File: src/rtl/dfx_seq_scheduler.sv
`default_nettype none
// ============================================================================
// Module      : dfx_seq_scheduler
// Description : Slot-table sequencer. On start it walks rows 0..end_cnt; for
//               every pending row it asks the DFX controller to load the
//               reconfigurable module, issues one DMA job with the row's
//               src/dst fields, and writes status plus a cycle-count profile
//               back into the row.
// Ports       : clk/reset (async active-low)  | ctrl_start/ctrl_abort pulses
//               end_cnt                       | slot_* row read / writeback
//               dfx_req/dfx_rm_id/dfx_ack/dfx_err  DFX controller handshake
//               dma_req/dma_* job/dma_ack/dma_done/dma_err  DMA handshake
//               busy/done/error/cur_index     status to register bank
// Revision    : 1.0 - initial release
// ============================================================================
module dfx_seq_scheduler #(
   parameter int IDX_W  = 3,
   parameter int ADDR_W = 32,
   parameter int SIZE_W = 26,
   parameter int STAT_W = 2,
   parameter int PROF_W = 32
) (
   input  logic              clk,
   input  logic              reset,
   input  logic              ctrl_start,
   input  logic              ctrl_abort,
   input  logic [IDX_W-1:0]  end_cnt,
   output logic [IDX_W-1:0]  slot_rd_index,
   input  logic [ADDR_W-1:0] slot_src_addr,
   input  logic [SIZE_W-1:0] slot_src_size,
   input  logic [ADDR_W-1:0] slot_des_addr,
   input  logic [SIZE_W-1:0] slot_des_size,
   input  logic [STAT_W-1:0] slot_status,
   output logic [IDX_W-1:0]  slot_wr_index,
   output logic [STAT_W-1:0] slot_wr_status,
   output logic              slot_set_status,
   output logic [PROF_W-1:0] slot_wr_profile,
   output logic              slot_set_profile,
   output logic              dfx_req,
   output logic [IDX_W-1:0]  dfx_rm_id,
   input  logic              dfx_ack,
   input  logic              dfx_err,
   output logic              dma_req,
   output logic [ADDR_W-1:0] dma_src_addr,
   output logic [ADDR_W-1:0] dma_des_addr,
   output logic [SIZE_W-1:0] dma_src_size,
   output logic [SIZE_W-1:0] dma_des_size,
   input  logic              dma_ack,
   input  logic              dma_done,
   input  logic              dma_err,
   output logic              busy,
   output logic              done,
   output logic              error,
   output logic [IDX_W-1:0]  cur_index
);

   typedef enum logic [3:0] {
      S_IDLE     = 4'd0,
      S_FETCH    = 4'd1,
      S_DFX_REQ  = 4'd2,
      S_DFX_WAIT = 4'd3,
      S_DMA_REQ  = 4'd4,
      S_DMA_WAIT = 4'd5,
      S_WRBACK   = 4'd6,
      S_NEXT     = 4'd7,
      S_DONE     = 4'd8
   } state_t;

   localparam logic [STAT_W-1:0] c_ST_PEND = STAT_W'(2'b01);
   localparam logic [STAT_W-1:0] c_ST_DONE = STAT_W'(2'b10);
   localparam logic [STAT_W-1:0] c_ST_ERR  = STAT_W'(2'b11);

   state_t            r_state;
   logic [IDX_W-1:0]  r_index;
   logic [IDX_W-1:0]  r_end;
   logic              r_abort_pend;
   logic [PROF_W-1:0] r_cnt;
   logic [STAT_W-1:0] r_wr_status;
   logic [PROF_W-1:0] r_wr_profile;
   logic              r_set;
   logic              r_dfx_req;
   logic              r_dma_req;
   logic [ADDR_W-1:0] r_src_addr;
   logic [ADDR_W-1:0] r_des_addr;
   logic [SIZE_W-1:0] r_src_size;
   logic [SIZE_W-1:0] r_des_size;
   logic              r_busy;
   logic              r_done;
   logic              r_error;

   // Profile counter saturates instead of wrapping.
   logic [PROF_W-1:0] w_cnt_inc;
   assign w_cnt_inc = (r_cnt == {PROF_W{1'b1}}) ? r_cnt : r_cnt + PROF_W'(1);

   always_ff @(posedge clk or negedge reset) begin
      if (!reset) begin
         r_state      <= S_IDLE;
         r_index      <= '0;
         r_end        <= '0;
         r_abort_pend <= 1'b0;
         r_cnt        <= '0;
         r_wr_status  <= '0;
         r_wr_profile <= '0;
         r_set        <= 1'b0;
         r_dfx_req    <= 1'b0;
         r_dma_req    <= 1'b0;
         r_src_addr   <= '0;
         r_des_addr   <= '0;
         r_src_size   <= '0;
         r_des_size   <= '0;
         r_busy       <= 1'b0;
         r_done       <= 1'b0;
         r_error      <= 1'b0;
      end else begin
         // Writeback strobes are single-cycle; set only on entry to WRBACK.
         r_set <= 1'b0;

         // Abort is remembered while a run is active and acted on at NEXT.
         if (ctrl_abort && (r_state != S_IDLE))
            r_abort_pend <= 1'b1;

         case (r_state)
            S_IDLE: begin
               // Start wins over a simultaneous abort (pending cleared below).
               if (ctrl_start) begin
                  r_state      <= S_FETCH;
                  r_index      <= '0;
                  r_end        <= end_cnt;
                  r_abort_pend <= 1'b0;
                  r_done       <= 1'b0;
                  r_error      <= 1'b0;
                  r_busy       <= 1'b1;
               end
            end

            S_FETCH: begin
               if (slot_status == c_ST_PEND) begin
                  r_src_addr <= slot_src_addr;
                  r_src_size <= slot_src_size;
                  r_des_addr <= slot_des_addr;
                  r_des_size <= slot_des_size;
                  r_cnt      <= '0;
                  r_dfx_req  <= 1'b1;
                  r_state    <= S_DFX_REQ;
               end else begin
                  r_state <= S_NEXT;
               end
            end

            S_DFX_REQ, S_DFX_WAIT: begin
               r_cnt <= w_cnt_inc;
               if (dfx_ack) begin
                  r_dfx_req <= 1'b0;
                  if (dfx_err) begin
                     r_wr_status  <= c_ST_ERR;
                     r_wr_profile <= w_cnt_inc;
                     r_set        <= 1'b1;
                     r_state      <= S_WRBACK;
                  end else begin
                     r_dma_req <= 1'b1;
                     r_state   <= S_DMA_REQ;
                  end
               end else begin
                  r_state <= S_DFX_WAIT;
               end
            end

            S_DMA_REQ: begin
               // dma_done is not looked at here: completion before acceptance is ignored.
               r_cnt <= w_cnt_inc;
               if (dma_ack) begin
                  r_dma_req <= 1'b0;
                  r_state   <= S_DMA_WAIT;
               end
            end

            S_DMA_WAIT: begin
               r_cnt <= w_cnt_inc;
               if (dma_done) begin
                  r_wr_status  <= dma_err ? c_ST_ERR : c_ST_DONE;
                  r_wr_profile <= w_cnt_inc;
                  r_set        <= 1'b1;
                  r_state      <= S_WRBACK;
               end
            end

            S_WRBACK: begin
               if (r_wr_status == c_ST_ERR)
                  r_error <= 1'b1;
               r_state <= S_NEXT;
            end

            S_NEXT: begin
               if ((r_index == r_end) || r_abort_pend || ctrl_abort) begin
                  r_busy  <= 1'b0;
                  r_done  <= 1'b1;
                  r_state <= S_DONE;
               end else begin
                  r_index <= r_index + IDX_W'(1);
                  r_state <= S_FETCH;
               end
            end

            S_DONE: begin
               r_state <= S_IDLE;
            end

            default: begin
               r_state <= S_IDLE;
            end
         endcase
      end
   end

   assign slot_rd_index    = r_index;
   assign slot_wr_index    = r_index;
   assign slot_wr_status   = r_wr_status;
   assign slot_set_status  = r_set;
   assign slot_wr_profile  = r_wr_profile;
   assign slot_set_profile = r_set;
   assign dfx_req          = r_dfx_req;
   assign dfx_rm_id        = r_index;
   assign dma_req          = r_dma_req;
   assign dma_src_addr     = r_src_addr;
   assign dma_des_addr     = r_des_addr;
   assign dma_src_size     = r_src_size;
   assign dma_des_size     = r_des_size;
   assign busy             = r_busy;
   assign done             = r_done;
   assign error            = r_error;
   assign cur_index        = r_index;

endmodule
`default_nettype wire
File: config.mk
export PLATFORM = ihp-sg13g2
export DESIGN_NAME = dfx_seq_scheduler
export DESIGN_NICKNAME = d
export VERILOG_FILES = /design/src/rtl/dfx_seq_scheduler.sv
export SDC_FILE = /design/constraint.sdc
export NUM_CORES = 1
export LEC_CHECK = 0
export ABC_AREA = 0
export BUFFER_PORTS_ARGS = -buffer_cell sg13g2_buf_2
export CORE_AREA = 18 18 256 259
export DETAILED_ROUTE_END_ITERATION = 10
export DIE_AREA = 0 0 274 277
export MAX_ROUTING_LAYER = Metal4
export PLACE_DENSITY = 0.57
export SYNTH_ARGS = -nofsm -noshare
export SYNTH_HDL_FRONTEND = slang
export SYNTH_SLANG_ARGS = --single-unit
File: constraint.sdc
create_clock -name clk -period 1.8 [get_ports clk]
set_input_delay 0.09 -clock clk [delete_from_list [all_inputs] [get_ports clk]]
set_output_delay 0.09 -clock clk [all_outputs]
set_load 0.005 [all_outputs]
File: ihp-sg13g2_excerpts/config.mk
# From ihp-sg13g2/config.mk (excerpt)
# The design's config.mk overrides what is set with ?=.
export DONT_USE_CELLS += \
sg13g2_lgcp_1 \
sg13g2_sighold \
sg13g2_slgcp_1 \
sg13g2_dfrbp_2
export CORE_MARGIN ?= 17.5
export PLACE_DENSITY ?= 0.65
export MIN_ROUTING_LAYER    ?= Metal2
export MAX_ROUTING_LAYER    ?= Metal5
File: ihp-sg13g2_excerpts/tech.lef
# From ihp-sg13g2/lef/sg13g2_tech.lef (excerpt)
LAYER Metal2
  TYPE ROUTING ;
  DIRECTION VERTICAL ;
  PITCH 0.48 ;
  WIDTH 0.20 ;
END Metal2
LAYER Metal3
  TYPE ROUTING ;
  DIRECTION HORIZONTAL ;
  PITCH 0.42 ;
  WIDTH 0.20 ;
END Metal3
LAYER Metal4
  TYPE ROUTING ;
  DIRECTION VERTICAL ;
  PITCH 0.48 ;
  WIDTH 0.20 ;
END Metal4
LAYER Metal5
  TYPE ROUTING ;
  DIRECTION HORIZONTAL ;
  PITCH 0.42 ;
  WIDTH 0.20 ;
END Metal5
# From ihp-sg13g2/lef/sg13g2_stdcell.lef (excerpt)
SITE CoreSite
  CLASS CORE ;
  SIZE 0.48 BY 3.78 ;
END CoreSite
File: ihp-sg13g2_excerpts/setRC.tcl
# From ihp-sg13g2/setRC.tcl (excerpt)
# Resistance in kohm and capacitance in pF, per um of wire. Final timing uses extracted values instead.
set_layer_rc -layer Metal2 -resistance 2.53519E-03 -capacitance 1.69121E-04
set_layer_rc -layer Metal3 -resistance 1.54329E-03 -capacitance 1.82832E-04
set_layer_rc -layer Metal4 -resistance 6.31424E-04 -capacitance 1.66454E-04
set_layer_rc -layer Metal5 -resistance 6.84051E-04 -capacitance 8.57431E-05
set_wire_rc -signal -resistance 2.07259E-03 -capacitance 1.73072E-04
set_wire_rc -clock -resistance 2.48603E-03 -capacitance 1.44812E-04
File: ihp-sg13g2_excerpts/cells.lib
/* Excerpt of the cell library that the flow read, with its values unchanged. It holds, for a
   selection of cell families, the type with the most instances after synthesis (run 1). Some cells
   of the worst setup path after synthesis (run 1) are included. Some of that path's arcs have their
   delay table, with only the index points near the path's slews and loads. Further tables are
   examples, with their first few index points only. Other cells, attributes and tables are omitted.
   */
/* ihp-sg13g2/lib/sg13g2_stdcell_typ_1p20V_25C.lib */
library (sg13g2_stdcell_typ_1p20V_25C) {
  delay_model : table_lookup;
  capacitive_load_unit (1,pf);
  leakage_power_unit : "1pW";
  time_unit : "1ns";
  voltage_unit : "1V";
  nom_temperature : 25;
  nom_voltage : 1.2;
  operating_conditions (sg13g2_stdcell_typ_1p20V_25C) {
    process : 1;
    temperature : 25;
    voltage : 1.2;
  }
  lu_table_template (TIMING_DELAY_7x7ds1) {
    variable_1 : input_net_transition;
    variable_2 : total_output_net_capacitance;
  }
  power_lut_template (passive_POWER_7x1ds1) {
    variable_1 : input_transition_time;
  }
  cell (sg13g2_buf_4) {
    area : 14.5152;
    pin (X) {
      direction : "output";
      function : "A";
      max_capacitance : 1.2;
      timing () {
        related_pin : "A";
        timing_sense : positive_unate;
        timing_type : combinational;
        cell_fall (TIMING_DELAY_7x7ds1) {
          index_1 ("0.0186, 0.0966");
          index_2 ("0.001, 0.0936");
          values ( \
            "0.0624446, 0.126646", \
            "0.0998451, 0.165055" \
          );
        }
      }
    }
    pin (A) {
      direction : "input";
      capacitance : 0.00370215;
    }
  }
  cell (sg13g2_dfrbpq_1) {
    area : 48.9888;
    cell_leakage_power : 510.516;
    pin (Q) {
      direction : "output";
      function : "IQ";
      max_capacitance : 0.3;
      timing () {
        related_pin : "CLK";
        timing_sense : non_unate;
        timing_type : rising_edge;
        cell_rise (TIMING_DELAY_7x7ds1) {
          index_1 ("0.0186, 0.0966");
          index_2 ("0.001, 0.0234");
          values ( \
            "0.156312, 0.221556", \
            "0.193883, 0.259702" \
          );
        }
      }
    }
    pin (CLK) {
      direction : "input";
      capacitance : 0.00276968;
      internal_power () {
        rise_power (passive_POWER_7x1ds1) {
          index_1 ("0.0186, 0.0966");
          values ( \
            "0.0110468, 0.0106605" \
          );
        }
      }
    }
    pin (D) {
      direction : "input";
      capacitance : 0.00141962;
    }
    pin (RESET_B) {
      direction : "input";
      capacitance : 0.00508666;
    }
    ff (IQ,IQN) {
      clear : "RESET_B'";
      clocked_on : "CLK";
      next_state : "D";
    }
  }
  cell (sg13g2_mux2_1) {
    area : 18.144;
    cell_leakage_power : 246.339;
    pin (X) {
      direction : "output";
      function : "(!S*A0)+(S*A1)";
      max_capacitance : 0.3;
      timing () {
        related_pin : "A1";
        timing_sense : positive_unate;
        timing_type : combinational;
        cell_rise (TIMING_DELAY_7x7ds1) {
          index_1 ("0.0186, 0.0966, 0.174");
          index_2 ("0.001, 0.0234");
          values ( \
            "0.0739772, 0.147182", \
            "0.10688, 0.181721", \
            "0.128941, 0.206308" \
          );
        }
      }
    }
    pin (A0) {
      direction : "input";
      capacitance : 0.00278055;
    }
    pin (A1) {
      direction : "input";
      capacitance : 0.00288461;
    }
    pin (S) {
      direction : "input";
      capacitance : 0.00505031;
    }
  }
  cell (sg13g2_nand2_1) {
    area : 7.2576;
    cell_leakage_power : 81.2456;
    pin (Y) {
      direction : "output";
      function : "!(A*B)";
      max_capacitance : 0.3;
    }
    pin (A) {
      direction : "input";
      capacitance : 0.00288593;
    }
    pin (B) {
      direction : "input";
      capacitance : 0.00297812;
    }
  }
  cell (sg13g2_nand2b_1) {
    area : 9.072;
    pin (Y) {
      direction : "output";
      function : "!(!A_N*B)";
      max_capacitance : 0.3;
      timing () {
        related_pin : "A_N";
        timing_sense : positive_unate;
        timing_type : combinational;
        cell_rise (TIMING_DELAY_7x7ds1) {
          index_1 ("0.0186, 0.0966");
          index_2 ("0.001, 0.0234");
          values ( \
            "0.0520899, 0.117563", \
            "0.0854411, 0.151485" \
          );
        }
      }
    }
    pin (A_N) {
      direction : "input";
      capacitance : 0.00224218;
    }
    pin (B) {
      direction : "input";
      capacitance : 0.00302537;
    }
  }
  cell (sg13g2_nand4_1) {
    area : 10.8864;
    pin (Y) {
      direction : "output";
      function : "!(A*B*C*D)";
      max_capacitance : 0.3;
      timing () {
        related_pin : "C";
        timing_sense : negative_unate;
        timing_type : combinational;
        cell_fall (TIMING_DELAY_7x7ds1) {
          index_1 ("0.0186, 0.0966, 0.174");
          index_2 ("0.001, 0.0234");
          values ( \
            "0.0791897, 0.257114", \
            "0.10484, 0.287102", \
            "0.122763, 0.31317" \
          );
        }
      }
    }
    pin (A) {
      direction : "input";
      capacitance : 0.00287103;
    }
    pin (B) {
      direction : "input";
      capacitance : 0.00301034;
    }
    pin (C) {
      direction : "input";
      capacitance : 0.00302907;
    }
    pin (D) {
      direction : "input";
      capacitance : 0.00299934;
    }
  }
  cell (sg13g2_nor3_2) {
    area : 16.3296;
    pin (Y) {
      direction : "output";
      function : "!(A+B+C)";
      max_capacitance : 0.6;
      timing () {
        related_pin : "A";
        timing_sense : negative_unate;
        timing_type : combinational;
        cell_rise (TIMING_DELAY_7x7ds1) {
          index_1 ("0.0186, 0.0966");
          index_2 ("0.001, 0.0468");
          values ( \
            "0.0698204, 0.274513", \
            "0.0948904, 0.301871" \
          );
        }
      }
    }
    pin (A) {
      direction : "input";
      capacitance : 0.00575969;
    }
    pin (B) {
      direction : "input";
      capacitance : 0.0057518;
    }
    pin (C) {
      direction : "input";
      capacitance : 0.00557185;
    }
  }
  cell (sg13g2_o21ai_1) {
    area : 9.072;
    cell_leakage_power : 126.64;
    pin (Y) {
      direction : "output";
      function : "!((A1+A2)*B1)";
      max_capacitance : 0.3;
    }
    pin (A1) {
      direction : "input";
      capacitance : 0.00337155;
    }
    pin (A2) {
      direction : "input";
      capacitance : 0.0033406;
    }
    pin (B1) {
      direction : "input";
      capacitance : 0.00320963;
    }
  }
  cell (sg13g2_or4_1) {
    area : 14.5152;
    pin (X) {
      direction : "output";
      function : "(A+B+C+D)";
      max_capacitance : 0.3;
      timing () {
        related_pin : "C";
        timing_sense : positive_unate;
        timing_type : combinational;
        cell_fall (TIMING_DELAY_7x7ds1) {
          index_1 ("0.0186, 0.0966");
          index_2 ("0.001, 0.0234");
          values ( \
            "0.166238, 0.252877", \
            "0.191865, 0.279143" \
          );
        }
      }
    }
    pin (A) {
      direction : "input";
      capacitance : 0.00258785;
    }
    pin (B) {
      direction : "input";
      capacitance : 0.00249715;
    }
    pin (C) {
      direction : "input";
      capacitance : 0.00246439;
    }
    pin (D) {
      direction : "input";
      capacitance : 0.00238229;
    }
  }
}
The excerpt's cells in the synthesized netlist (run 1)
Cells by type: dfrbpq_1 (count 199, area 9748.8 um^2); mux2_1 (count 128, area 2322.4 um^2); o21ai_1 (count 67, area 607.8 um^2); nand2_1 (count 51, area 370.1 um^2); nand4_1 (count 21, area 228.6 um^2); buf_4 (count 17, area 246.8 um^2); nand2b_1 (count 5, area 45.4 um^2); nor3_2 (count 1, area 16.3 um^2); or4_1 (count 1, area 14.5 um^2); types not in the excerpt (23) (count 322, area 3207.2 um^2); total (count 812, area 16808.0 um^2).

Worst setup path after synthesis (run 1), arc by arc
Ideal clock, no wire load.

Kind: register to register. Clock arrival at the launching flip-flop: 0.0000 ns.

Arc by arc: dfrbpq_1 (arc CLK to Q, edges rise to rise, input transition 0.0000 ns, fanout 1, load capacitance 0.0039 pF, cell delay 0.1557 ns, output arrival 0.1557 ns); buf_4 (arc A to X, edges rise to rise, input transition 0.0281 ns, fanout 6, load capacitance 0.0200 pF, cell delay 0.0915 ns, output arrival 0.2472 ns); nand4_1 (arc C to Y, edges rise to fall, input transition 0.0375 ns, fanout 1, load capacitance 0.0036 pF, cell delay 0.1057 ns, output arrival 0.3529 ns); buf_4 (arc A to X, edges fall to fall, input transition 0.0818 ns, fanout 8, load capacitance 0.0261 pF, cell delay 0.1104 ns, output arrival 0.4633 ns); or4_1 (arc C to X, edges fall to fall, input transition 0.0365 ns, fanout 1, load capacitance 0.0036 pF, cell delay 0.1820 ns, output arrival 0.6452 ns); buf_4 (arc A to X, edges fall to fall, input transition 0.0446 ns, fanout 6, load capacitance 0.0203 pF, cell delay 0.0884 ns, output arrival 0.7336 ns); nor3_2 (arc A to Y, edges fall to rise, input transition 0.0312 ns, fanout 3, load capacitance 0.0232 pF, cell delay 0.1731 ns, output arrival 0.9067 ns); buf_8 (arc A to X, edges rise to rise, input transition 0.1961 ns, fanout 10, load capacitance 0.0298 pF, cell delay 0.1352 ns, output arrival 1.0419 ns); nand2b_1 (arc A_N to Y, edges rise to rise, input transition 0.0364 ns, fanout 1, load capacitance 0.0029 pF, cell delay 0.0653 ns, output arrival 1.1072 ns); mux2_1 (arc A1 to X, edges rise to rise, input transition 0.0280 ns, fanout 1, load capacitance 0.0014 pF, cell delay 0.0793 ns, output arrival 1.1865 ns).

Arrival: 1.1865 ns. Data required time: 1.6823 ns. Setup slack: 0.4958 ns.

==> results of run 1 <==
-- cells by family after synthesis --
| kind of cell | after synthesis | synth area share [%] |
|---|---|---|
| mux | 128 | 13.8 |
| compound gates | 140 | 8.06 |
| simple gates | 200 | 11.2 |
| xor+xnor | 19 | 1.64 |
| flops | 199 | 58.0 |
| buf+inv | 126 | 7.32 |
-- state kept, by name (all words and copies together), names as in the netlist --
register	flops
slot_set_profile	1
dma_des_size	26
dma_req	1
r_cnt	32
dma_src_size	26
done	1
dfx_req	1
slot_wr_profile	32
r_abort_pend	1
busy	1
dma_des_addr	32
r_end	3
slot_wr_status	2
r_state	4
dma_src_addr	32
cur_index	3
error	1
-- area by class of cell --
cell class | instances | area (um2)
clock inverter | 7 | 38.1
clock buffer | 49 | 1500
inverter | 41 | 223
sequential | 199 | 9750
timing repair buffer | 539 | 5650
multi-input combinational | 487 | 5830
fill | 3358 | 33600
-- power groups by stage --
stage	logic, uW	clock network (uW)	registers, uW
global route	7200	4320	9310
CTS	6640	4150	9150
detailed placement	6400	0	9190
finish	6580	4050	9160
global placement	6360	0	9170
floorplan	4050	0	9080
-- synthesized netlist by cell type, types with 21 or more instances --
cell,n
buf_1,33
nand2_1,51
a21oi_1,41
nand3_1,33
mux2_1,128
inv_1,41
dfrbpq_1,199
nand4_1,21
buf_2,21
nor2_1,22
o21ai_1,67
-- worst min-delay path, stage by stage --
cell and delay (ps):
buf_2 70, o21ai_1 80, mux2_1 100, nor2_1 30
-- per-layer routing --
metal / wire (um) / vias up
Metal1: - / 3990
Metal2: 21100 / 3605
Metal3: 19500 / 130
Metal4: 591 / 0
Metal5: 0 / -
-- cell usage in the layout (no fill, tap or decap), types with 2 or more instances in the layout --
cell and count:
and4_1 7, dfrbpq_1 199, buf_16 16, nand3_1 33, nor3_1 17, a22oi_1 17
xnor2_1 11, nand2_1 51, xor2_1 8, nor4_2 3, nand3b_1 9, inv_1 48
buf_8 34, o21ai_1 67, a21oi_1 41, dlygate4sd3_1 127, nand4_1 21, nor4_1 11
nor2_1 22, mux2_1 128, a21o_1 15, and3_1 2, buf_2 310, nand2b_1 5
buf_1 100, nor2b_1 5, and2_1 8
-- worst min-delay path by stage --
stage	from	end	slack, ps	cells after the start
final	dma_done	r_state[1]	40	4
after global routing	dma_done	r_state[1]	20	4
after CTS	dma_done	r_state[1]	10	4
after detailed placement	slot_src_addr[28]	dma_src_addr[28]	280	2
after global placement	slot_wr_profile[30]	slot_wr_profile[30]	270	2
after floorplan	reset	busy	190	0
-- stage by stage --
step                total power (uW)  setup slack, ps  instances  instance area, um2  hold WS, ps
floorplan                      13100              496        812               16800          187
global placement               15500              238       1138               19400          272
detailed placement             15600              176       1139               19400          279
CTS                            19900              164       1322               23000         13.8
global route                   20800             33.7       1322               23000         19.8
finish                         19800              187       1322               23000         36.2
==> metrics, run 1 <==
R2R cell count=6; DRT Wirelength=41200 um; initial antenna violation count=0; CP max FO=8; RR Endpoint=slot_wr_profile[0]; Sw Share=roughly a quarter; busiest grt layer=Metal2; Die W=between 200 and 300 um; post-CTS setup buffers=0; Sw Pwr=just under 5000 uW; critical path's slowest cell=or4_1; die area=roughly 76000 um2; Leak Pwr=approximately 2.3 uW; hold_buf cts=between 100 and 150; clock network power share=around a fifth; Syn Nets=between 900 and 1000; Worst IR Drop VDD=between 10000 and 15000 uV; WP data arrival=1860 ps; Worst-Margin Slew=around 460 ps; First DRT Iteration DRCs=338; Final setup viols=0; crit path launch type=flip-flop; DIE HEIGHT=277 um; endpoint class of the critical path=flip-flop; Metal2 usage=about 16%; core area=about 57000 um2; TritonCTS clock tree=done; worst r2r src=r_cnt[5]; syn avg cell area=between 20 and 25 um2; max cap viols=0; fin crit period=approximately 1600 ps; cell count after synthesis=around 800; pins over their fanout limit=1; DR vias/cell=between 5 and 6; failing checks=fanout limit; router iterations before antenna repair=4; Row Count=63; Tapcells=0; CTS sink cnt=between 150 and 200; top cells by area, synth=dfrbpq_1 (58%), mux2_1 (14%), o21ai_1 (3.6%); DR vias=~7700; CP endpoint=slot_wr_profile[0]; dominant synthesized flop cell=dfrbpq_1; Req. time, crit path=2050 ps; GR Layer Usage Metal4=0%; Inserted Clock Buffers=~50; part of the power in combinational logic=approximately a third; routability cong.=0.718; Flop pwr share=a little under half; Clock Tree Root=buf_8; Metal3 GRT Util=approximately an eighth; CP Cell Sequence=nand4_1 > or4_1 > nor3_2 > buf_1 > nand2b_1 > mux2_1; PortBufs=slightly below 300; Slowest Stage Delay on Critical Path=between 300 and 400 ps; vias in the first global route=8422; clock-pin slew on the worst setup and hold paths=30 ps; Reg2Reg Setup Slack=190 ps; # nets final=around 1400; Crit. Startpoint=r_cnt[5]; Peak Freq=around 620 MHz; drt drc=0; drt wl/cell=31.2 um; synthesized flop and latch total=about 200; Area Growth Syn to Fin=36.8%; RSZ-0062 raised after global routing=false; Remaining Overflow, GRT=0; Final HPWL DP=30500 um; CP top delay family=simple AND/OR/NAND/NOR gates; first-pass GRT wire length=slightly above 60000 um; share of cells above drive strength 1=roughly 28%; Ant. Diodes=0; pins over their slew limit=0; hold crit path type=in -> reg; relative slew slack=81.6%; Hold Fails Final Rpt=0; GR Util All Layers=under 10%; synth warn=1; Starting Density=between 20% and 30%; largest net degree at the start of global routing=17; Critical Setup Path Class=reg -> reg; logic depth of the worst path, buffers included=6; final core utilization=40.6%; fin crit share=around nine tenths; htree depth=5; CP bufs+invs=1; Sum Neg Setup Slack=0 ps; PostCTS Resize Cnt=0; IO Count=about 300; sequential cell area fraction in the yosys report=between 50% and 60%; worst skew pair latency=roughly 370 ps; post-synth top area share=about three fifths; post-synthesis cell type count=32; clk_skew=4.61 ps; DRT antenna net count=0; CTS max path bufs=3; status=finished with violations; Power Density=between 800 and 900 nW/um2; Internal=between 10000 and 15000 uW; cell accounting for the most synthesized area=dfrbpq_1; area of the mapped netlist=16800 um2
Note: power is estimated with default switching activity, not from simulation.
==> run 2: changes to the inputs <==
- ABC_AREA: 0 -> 1
- CORE_AREA: 18 18 256 259 -> 18 18 247 250
- DIE_AREA: 0 0 274 277 -> 0 0 265 268
- SETUP_SLACK_MARGIN: default -> 0.02
==> run 2 against run 1 <==
Utilization up 2.7 points. Count of clock-buffer cells in the layout up 1. Global-route usage down 0.11 points. Clock skew up 3.2 ps. Clock power about the same. First-iteration DRC count down 9.5%. Non-clock buffer count up 41. Hold slack better by 39 ps. Via count down 6.6%. The flow finishes with violations (fanout limit, setup timing). Synthesized cell count down 9.1%. Largest power group unchanged.
==> metrics, run 2 <==
Inserted Clock Buffers=49 (unchanged); max cap viols=0 (unchanged); Fillers=3050 (was 3358); Peak Freq=495 MHz (was 620 MHz); status=finished with violations (unchanged); Hold Fails Final Rpt=0 (unchanged); Critical Setup Path Class=reg -> reg (unchanged); part of the power in combinational logic=24.6% (was 33.2%); crit path launch type=flip-flop (unchanged); fin crit period=2020 ps (was 1610 ps); drt drc=0 (unchanged); most frequent cell after synthesis=dfrbpq_1 (unchanged); pins over their slew limit=0 (unchanged); Row Count=61 (was 63); Worst IR Drop VDD=12400 uV (was 10400 uV); RR Endpoint=r_cnt[4] (was slot_wr_profile[0]); post-synthesis cell type count=23 (was 32); Area Growth Syn to Fin=47.8% (was 36.8%); Leak Pwr=2.07 uW (was 2.29 uW); CP top delay family=simple AND/OR/NAND/NOR gates (unchanged); Syn Nets=868 (was 942); CTS sink cnt=199 (unchanged); clk_skew=7.78 ps (was 4.61 ps); htree depth=5 (unchanged); core area=52700 um2 (was 56600 um2); relative slew slack=87.6% (was 81.6%); Final HPWL DP=27800 um (was 30500 um); CP Cell Sequence=nand2_2 > nor3_2 > nand4_1 > nor3_2 > nand4_1 > nor3_2 > nand3_1 > nor3_2 > nand3_1 > nor3_2 > nand3_1 > buf_4 > buf_8 > o21ai_1 > nand2_1 > nand2_1 (was nand4_1 > or4_1 > nor3_2 > buf_1 > nand2b_1 > mux2_1); Power Total=17200 uW (was 19800 uW); CP bufs+invs=2 (was 1); WP data arrival=2270 ps (was 1860 ps); initial antenna violation count=0 (unchanged); clock network power share=23.7% (was 20.5%); vias in the first global route=7866 (was 8422); drt wl/cell=28.7 um (was 31.2 um); cell accounting for the most synthesized area=dfrbpq_1 (unchanged); worst r2r src=r_cnt[0] (was r_cnt[5]); fin crit share=112% (was 89.6%); post-synth top area share=63.1% (was 58.0%); Worst-Margin Slew=312 ps (was 462 ps); sequential cell area fraction in the yosys report=63.1% (was 58.0%); Flop pwr share=51.7% (was 46.3%); largest net degree at the start of global routing=17 (unchanged); Clock Tree Root=buf_8 (unchanged); worst hold path depth=5 (was 4); Ant. Diodes=0 (unchanged); Sw Pwr=3930 uW (was 4900 uW); pins over their fanout limit=1 (unchanged); Finished Cell Area=22800 um2 (was 23000 um2); hold crit path type=in -> reg (unchanged); area of the mapped netlist=15500 um2 (was 16800 um2); final core utilization=43.4% (was 40.6%); # nets final=1461 (was 1447); DR vias=7217 (was 7725); Internal=13300 uW (was 14900 uW); dominant synthesized flop cell=dfrbpq_1 (unchanged); commonest cells in the synthesized netlist=dfrbpq_1 (199), nand2_1 (152), mux2_1 (132), inv_1 (63), o21ai_1 (35) (was dfrbpq_1 (199), mux2_1 (128), o21ai_1 (67), nand2_1 (51)); failing checks=fanout limit, setup timing (was fanout limit); CTS max path bufs=3 (unchanged); Crit. Startpoint=r_cnt[0] (was r_cnt[5]); DRT Wirelength=38300 um (was 41200 um); synth warn=1 (unchanged); R2R cell count=16 (was 6); Hold Path End=r_state[1] (unchanged); most frequent CP cell=nor3_2; logic depth of the worst path, buffers included=16 (was 6); post-placement cell area=18800 um2 (was 19400 um2); RSZ-0062 raised after global routing=true (was false); IO Count=299 (unchanged); critical path's slowest cell=dfrbpq_2 (was or4_1); Reg2Reg Setup Slack=-220 ps (was 190 ps); syn avg cell area=20.9 um2 (was 20.7 um2); First DRT Iteration DRCs=306 (was 338); Remaining Overflow, GRT=0 (unchanged); TritonCTS clock tree=done (unchanged); GR Util All Layers=9.54% (was 9.65%); share of cells above drive strength 1=31.4% (was 27.8%); Hold Slack=75.0 ps (was 36.2 ps); Sw Share=22.8% (was 24.8%); Sum Neg Setup Slack=-11890 ps (was 0 ps); synthesized flop and latch total=199 (unchanged); final worst slack=-222 ps (was 187 ps); PortBufs=298 (unchanged); Die W=265 um (was 274 um); clock-pin slew on the worst setup and hold paths=30 ps (about the same); DRT antenna net count=0 (unchanged); die area=71000 um2 (was 75900 um2); most common cell after layout, fill and taps aside=buf_2 (unchanged); router iterations before antenna repair=5 (was 4); routability cong.=0.724 (was 0.718); Final setup viols=64 (was 0); Starting Density=29.3% (was 29.7%); top cells by area, synth=dfrbpq_1 (63%), mux2_1 (15%), nand2_1 (7.1%) (was dfrbpq_1 (58%), mux2_1 (14%), o21ai_1 (3.6%)); Req. time, crit path=2050 ps (about the same); first-pass GRT wire length=57400 um (was 61500 um); most frequent cells in the layout=buf_2 (309), dfrbpq_1 (196), mux2_1 (132) (was buf_2 (310), dfrbpq_1 (199), mux2_1 (128)); Tapcells=0 (unchanged); cell count after synthesis=738 (was 812); endpoint class of the critical path=flip-flop (unchanged); DR vias/cell=5.40 (was 5.84); Power Density=753 nW/um2 (was 860 nW/um2); worst skew pair latency=370 ps (about the same); CP max FO=8 (unchanged); DIE HEIGHT=268 um (was 277 um); min-delay src=dfx_err (was dma_done); Slowest Stage Delay on Critical Path=190 ps (was 340 ps)
==> run 2: per-stage QoR <==
| step | std cells | setup slack, ps |
|---|---|---|
| floorplan | 738 | -181 |
| global placement | 1110 | -104 |
| detailed placement | 1112 | -140 |
| CTS | 1338 | -133 |
| global route | 1337 | -419 |
| finish | 1337 | -222 |
==> run 2: worst max path at each step <==
stage / end
final: r_cnt[4]
after global routing: slot_wr_profile[4]
after CTS: r_cnt[17]
after detailed placement: slot_wr_profile[20]
after global placement: slot_wr_profile[20]
after floorplan: r_cnt[24]
==> run 2: cell families after synthesis <==
group           synth area share [%]
buf+inv                         4.41
compound gates                  3.21
flops                           63.1
simple gates                    12.8
xor+xnor                        1.03
mux                             15.5
==> run 2: tightest hold or removal path, stage by stage <==
cell,delay [ps]
buf_2,60
inv_1,60
a21oi_1,80
nor3_1,80
nor3_1,50
==> run 2: layer usage <==
metal / up-vias / global-route usage (%) / wire (um)
Metal5: - / - / 0
Metal4: 0 / 0.0418 / 540
Metal3: 99 / 11.4 / 17300
Metal2: 3339 / 16.7 / 20500
Metal1: 3779 / - / -
==> run 2: layout make-up <==
type / instances / area [um2] / area share (%)
sequential: 199 / 9750 / 42.7
timing repair buffer: 580 / 6070 / 26.6
multi-input combinational: 438 / 5120 / 22.4
clock buffer: 50 / 1510 / 6.62
inverter: 63 / 347 / 1.52
clock inverter: 7 / 38.1 / 0.167
==> run 2: power groups by stage <==
stage          Clock [uW]  Sequential [uW]  Combinational (uW)
2_1_floorplan           0             8870                1900
3_3_place_gp            0             8910                3960
3_5_place_dp            0             8930                3950
4_1_cts              4160             8890                4230
5_1_grt              4350             9030                4640
6_report             4070             8890                4230
==> run 2: what timing repair did <==
action,in CTS,in global routing
endpoints found under the setup margin,64,64
pin swaps,5,11
setup buffers,57,6
hold buffers,128,0
hold endpoints to repair,128,0
gates resized for setup,16,18
==> run 3: changes to the inputs <==
- CELL_PAD_IN_SITES_DETAIL_PLACEMENT: default -> 0
- CELL_PAD_IN_SITES_GLOBAL_PLACEMENT: default -> 1
- PLACE_DENSITY: 0.57 -> 0.67
- RECOVER_POWER: default -> 25
==> run 3 against run 2 <==
The run still ends with fanout limit, setup timing unresolved. Via count fell by 1.0%. Design area fell by 0.59%. Hold slack got worse by 35 ps. Sequential power barely moved. Final cell count fell by 0.97%.
==> metrics, run 3 (synthesis gave the netlist of run 2 again) <==
status=finished with violations (unchanged); failing checks=fanout limit, setup timing (unchanged); first-pass GRT wire length=57000 um (was 57400 um); Area Growth Syn to Fin=46.9% (was 47.8%); max cap viols=0 (unchanged); Hold Fails Final Rpt=0 (unchanged); fin crit period=2100 ps (was 2020 ps); GR Util All Layers=9.61% (was 9.54%); CTS sink cnt=199 (unchanged); share of cells above drive strength 1=30.7% (was 31.4%); final worst slack=-299 ps (was -222 ps); Clock Tree Root=buf_8 (unchanged); Finished Cell Area=22700 um2 (was 22800 um2); Req. time, crit path=2060 ps (was 2050 ps); Hold Slack=40.3 ps (was 75.0 ps); worst r2r src=r_cnt[0] (unchanged); largest net degree at the start of global routing=17 (unchanged); WP data arrival=2360 ps (was 2270 ps); DR vias/cell=5.40 (about the same); post-placement cell area=18800 um2 (about the same); First DRT Iteration DRCs=238 (was 306); CP max FO=3 (was 8); DIE HEIGHT=268 um (unchanged); Inserted Clock Buffers=49 (unchanged); Crit. Startpoint=r_cnt[0] (unchanged); drt wl/cell=28.9 um (was 28.7 um); routability cong.=0.725 (was 0.724); Critical Setup Path Class=reg -> reg (unchanged); crit path launch type=flip-flop (unchanged); pins over their slew limit=0 (unchanged); core area=52700 um2 (unchanged); DRT antenna net count=0 (unchanged); RSZ-0062 raised after global routing=true (unchanged); TritonCTS clock tree=done (unchanged); pins over their fanout limit=1 (unchanged); Row Count=61 (unchanged); # nets final=1449 (was 1461); worst skew pair latency=380 ps (was 370 ps); router iterations before antenna repair=4 (was 5); Tapcells=0 (unchanged); drt drc=0 (unchanged); Final HPWL DP=28100 um (was 27800 um); vias in the first global route=7901 (was 7866); IO Count=299 (unchanged); relative slew slack=83.2% (was 87.6%); most common cell after layout, fill and taps aside=buf_2 (unchanged); endpoint class of the critical path=flip-flop (unchanged); Worst-Margin Slew=422 ps (was 312 ps); Peak Freq=477 MHz (was 495 MHz); Leak Pwr=2.06 uW (was 2.07 uW); die area=71000 um2 (unchanged); htree depth=5 (unchanged); hold crit path type=in -> reg (unchanged); Starting Density=29.3% (unchanged); min-delay src=ctrl_start (was dfx_err); DRT Wirelength=38200 um (was 38300 um); Die W=265 um (unchanged); PortBufs=298 (unchanged); Sum Neg Setup Slack=-10720 ps (was -11890 ps); Power Density=757 nW/um2 (was 753 nW/um2); initial antenna violation count=0 (unchanged); DR vias=7144 (was 7217); Remaining Overflow, GRT=0 (unchanged); most frequent cells in the layout=buf_2 (306), dfrbpq_1 (195), nand2_1 (138) (was buf_2 (309), dfrbpq_1 (196), mux2_1 (132)); Worst IR Drop VDD=7630 uV (was 12400 uV); fin crit share=117% (was 112%); Final setup viols=64 (unchanged); CTS max path bufs=3 (unchanged); clock-pin slew on the worst setup and hold paths=30 ps (about the same); clk_skew=9.43 ps (was 7.78 ps); Ant. Diodes=0 (unchanged)
run 3: power by group:
group	internal [uW]	switching, uW
combinational	2310	1900
clock	2650	1430
sequential	8320	579
run 3: path summary, 6_finish.rpt:
path	depth (start not counted)	slack, ps	to
max	25	-300	slot_wr_profile[8]
min	5	40	r_state[1]
max reg2reg	25	-300	slot_wr_profile[8]
min reg2reg	2	290	slot_wr_profile[12]
max in group asynchronous	4	990	slot_wr_profile[2]
min in group asynchronous	2	180	r_end[1]
run 3: stage by stage:
| stage | total power (uW) | cells | setup WS [ps] | utilization, % |
|---|---|---|---|---|
| 2_1_floorplan | 10800 | 738 | -181 | - |
| 3_3_place_gp | 12900 | 1109 | -167 | 35.7 |
| 3_5_place_dp | 13000 | 1109 | -261 | 35.7 |
| 4_1_cts | 17300 | 1319 | -221 | 43.0 |
| 5_1_grt | 18000 | 1324 | -473 | 43.1 |
| 6_report | 17200 | 1324 | -299 | 43.1 |
run 3: worst max-delay path, stage by stage (launching register included):
cell,delay (ps)
dfrbpq_2,190
buf_1,70
nand3_1,110
nor3_2,100
nand4_1,130
buf_1,100
buf_1,60
buf_1,60
buf_1,60
buf_1,60
buf_1,70
buf_1,70
buf_1,70
buf_1,70
buf_1,60
buf_1,60
buf_1,60
buf_1,60
buf_1,70
buf_1,60
buf_1,60
inv_1,40
nor2_1,30
o21ai_1,130
nand2_1,70
nand2_1,40
run 3: cell type report:
type | count | area (um2)
clock buffer | 49 | 1500
clock inverter | 7 | 38.1
fill | 3090 | 30000
inverter | 63 | 347
multi-input combinational | 438 | 5080
sequential | 199 | 9760
timing repair buffer | 568 | 5980
run 3: repair_timing:
item                       CTS  global route
resized for setup           18             6
hold buffers               126             0
pin swaps                    0             2
setup buffers               28             6
setup endpoints to repair   64            64
hold endpoints to repair   125             0
run 3: metal layers:
| layer | share of wire, % | GRT usage [%] | vias up | wire (um) |
|---|---|---|---|---|
| Metal3 | 45 | 11.5 | 61 | 17400 |
| Metal2 | 53 | 16.8 | 3334 | 20400 |
| Metal5 | 0 | - | - | 0 |
| Metal1 | - | - | 3749 | - |
| Metal4 | 1.4 | 0.0597 | 0 | 540 |
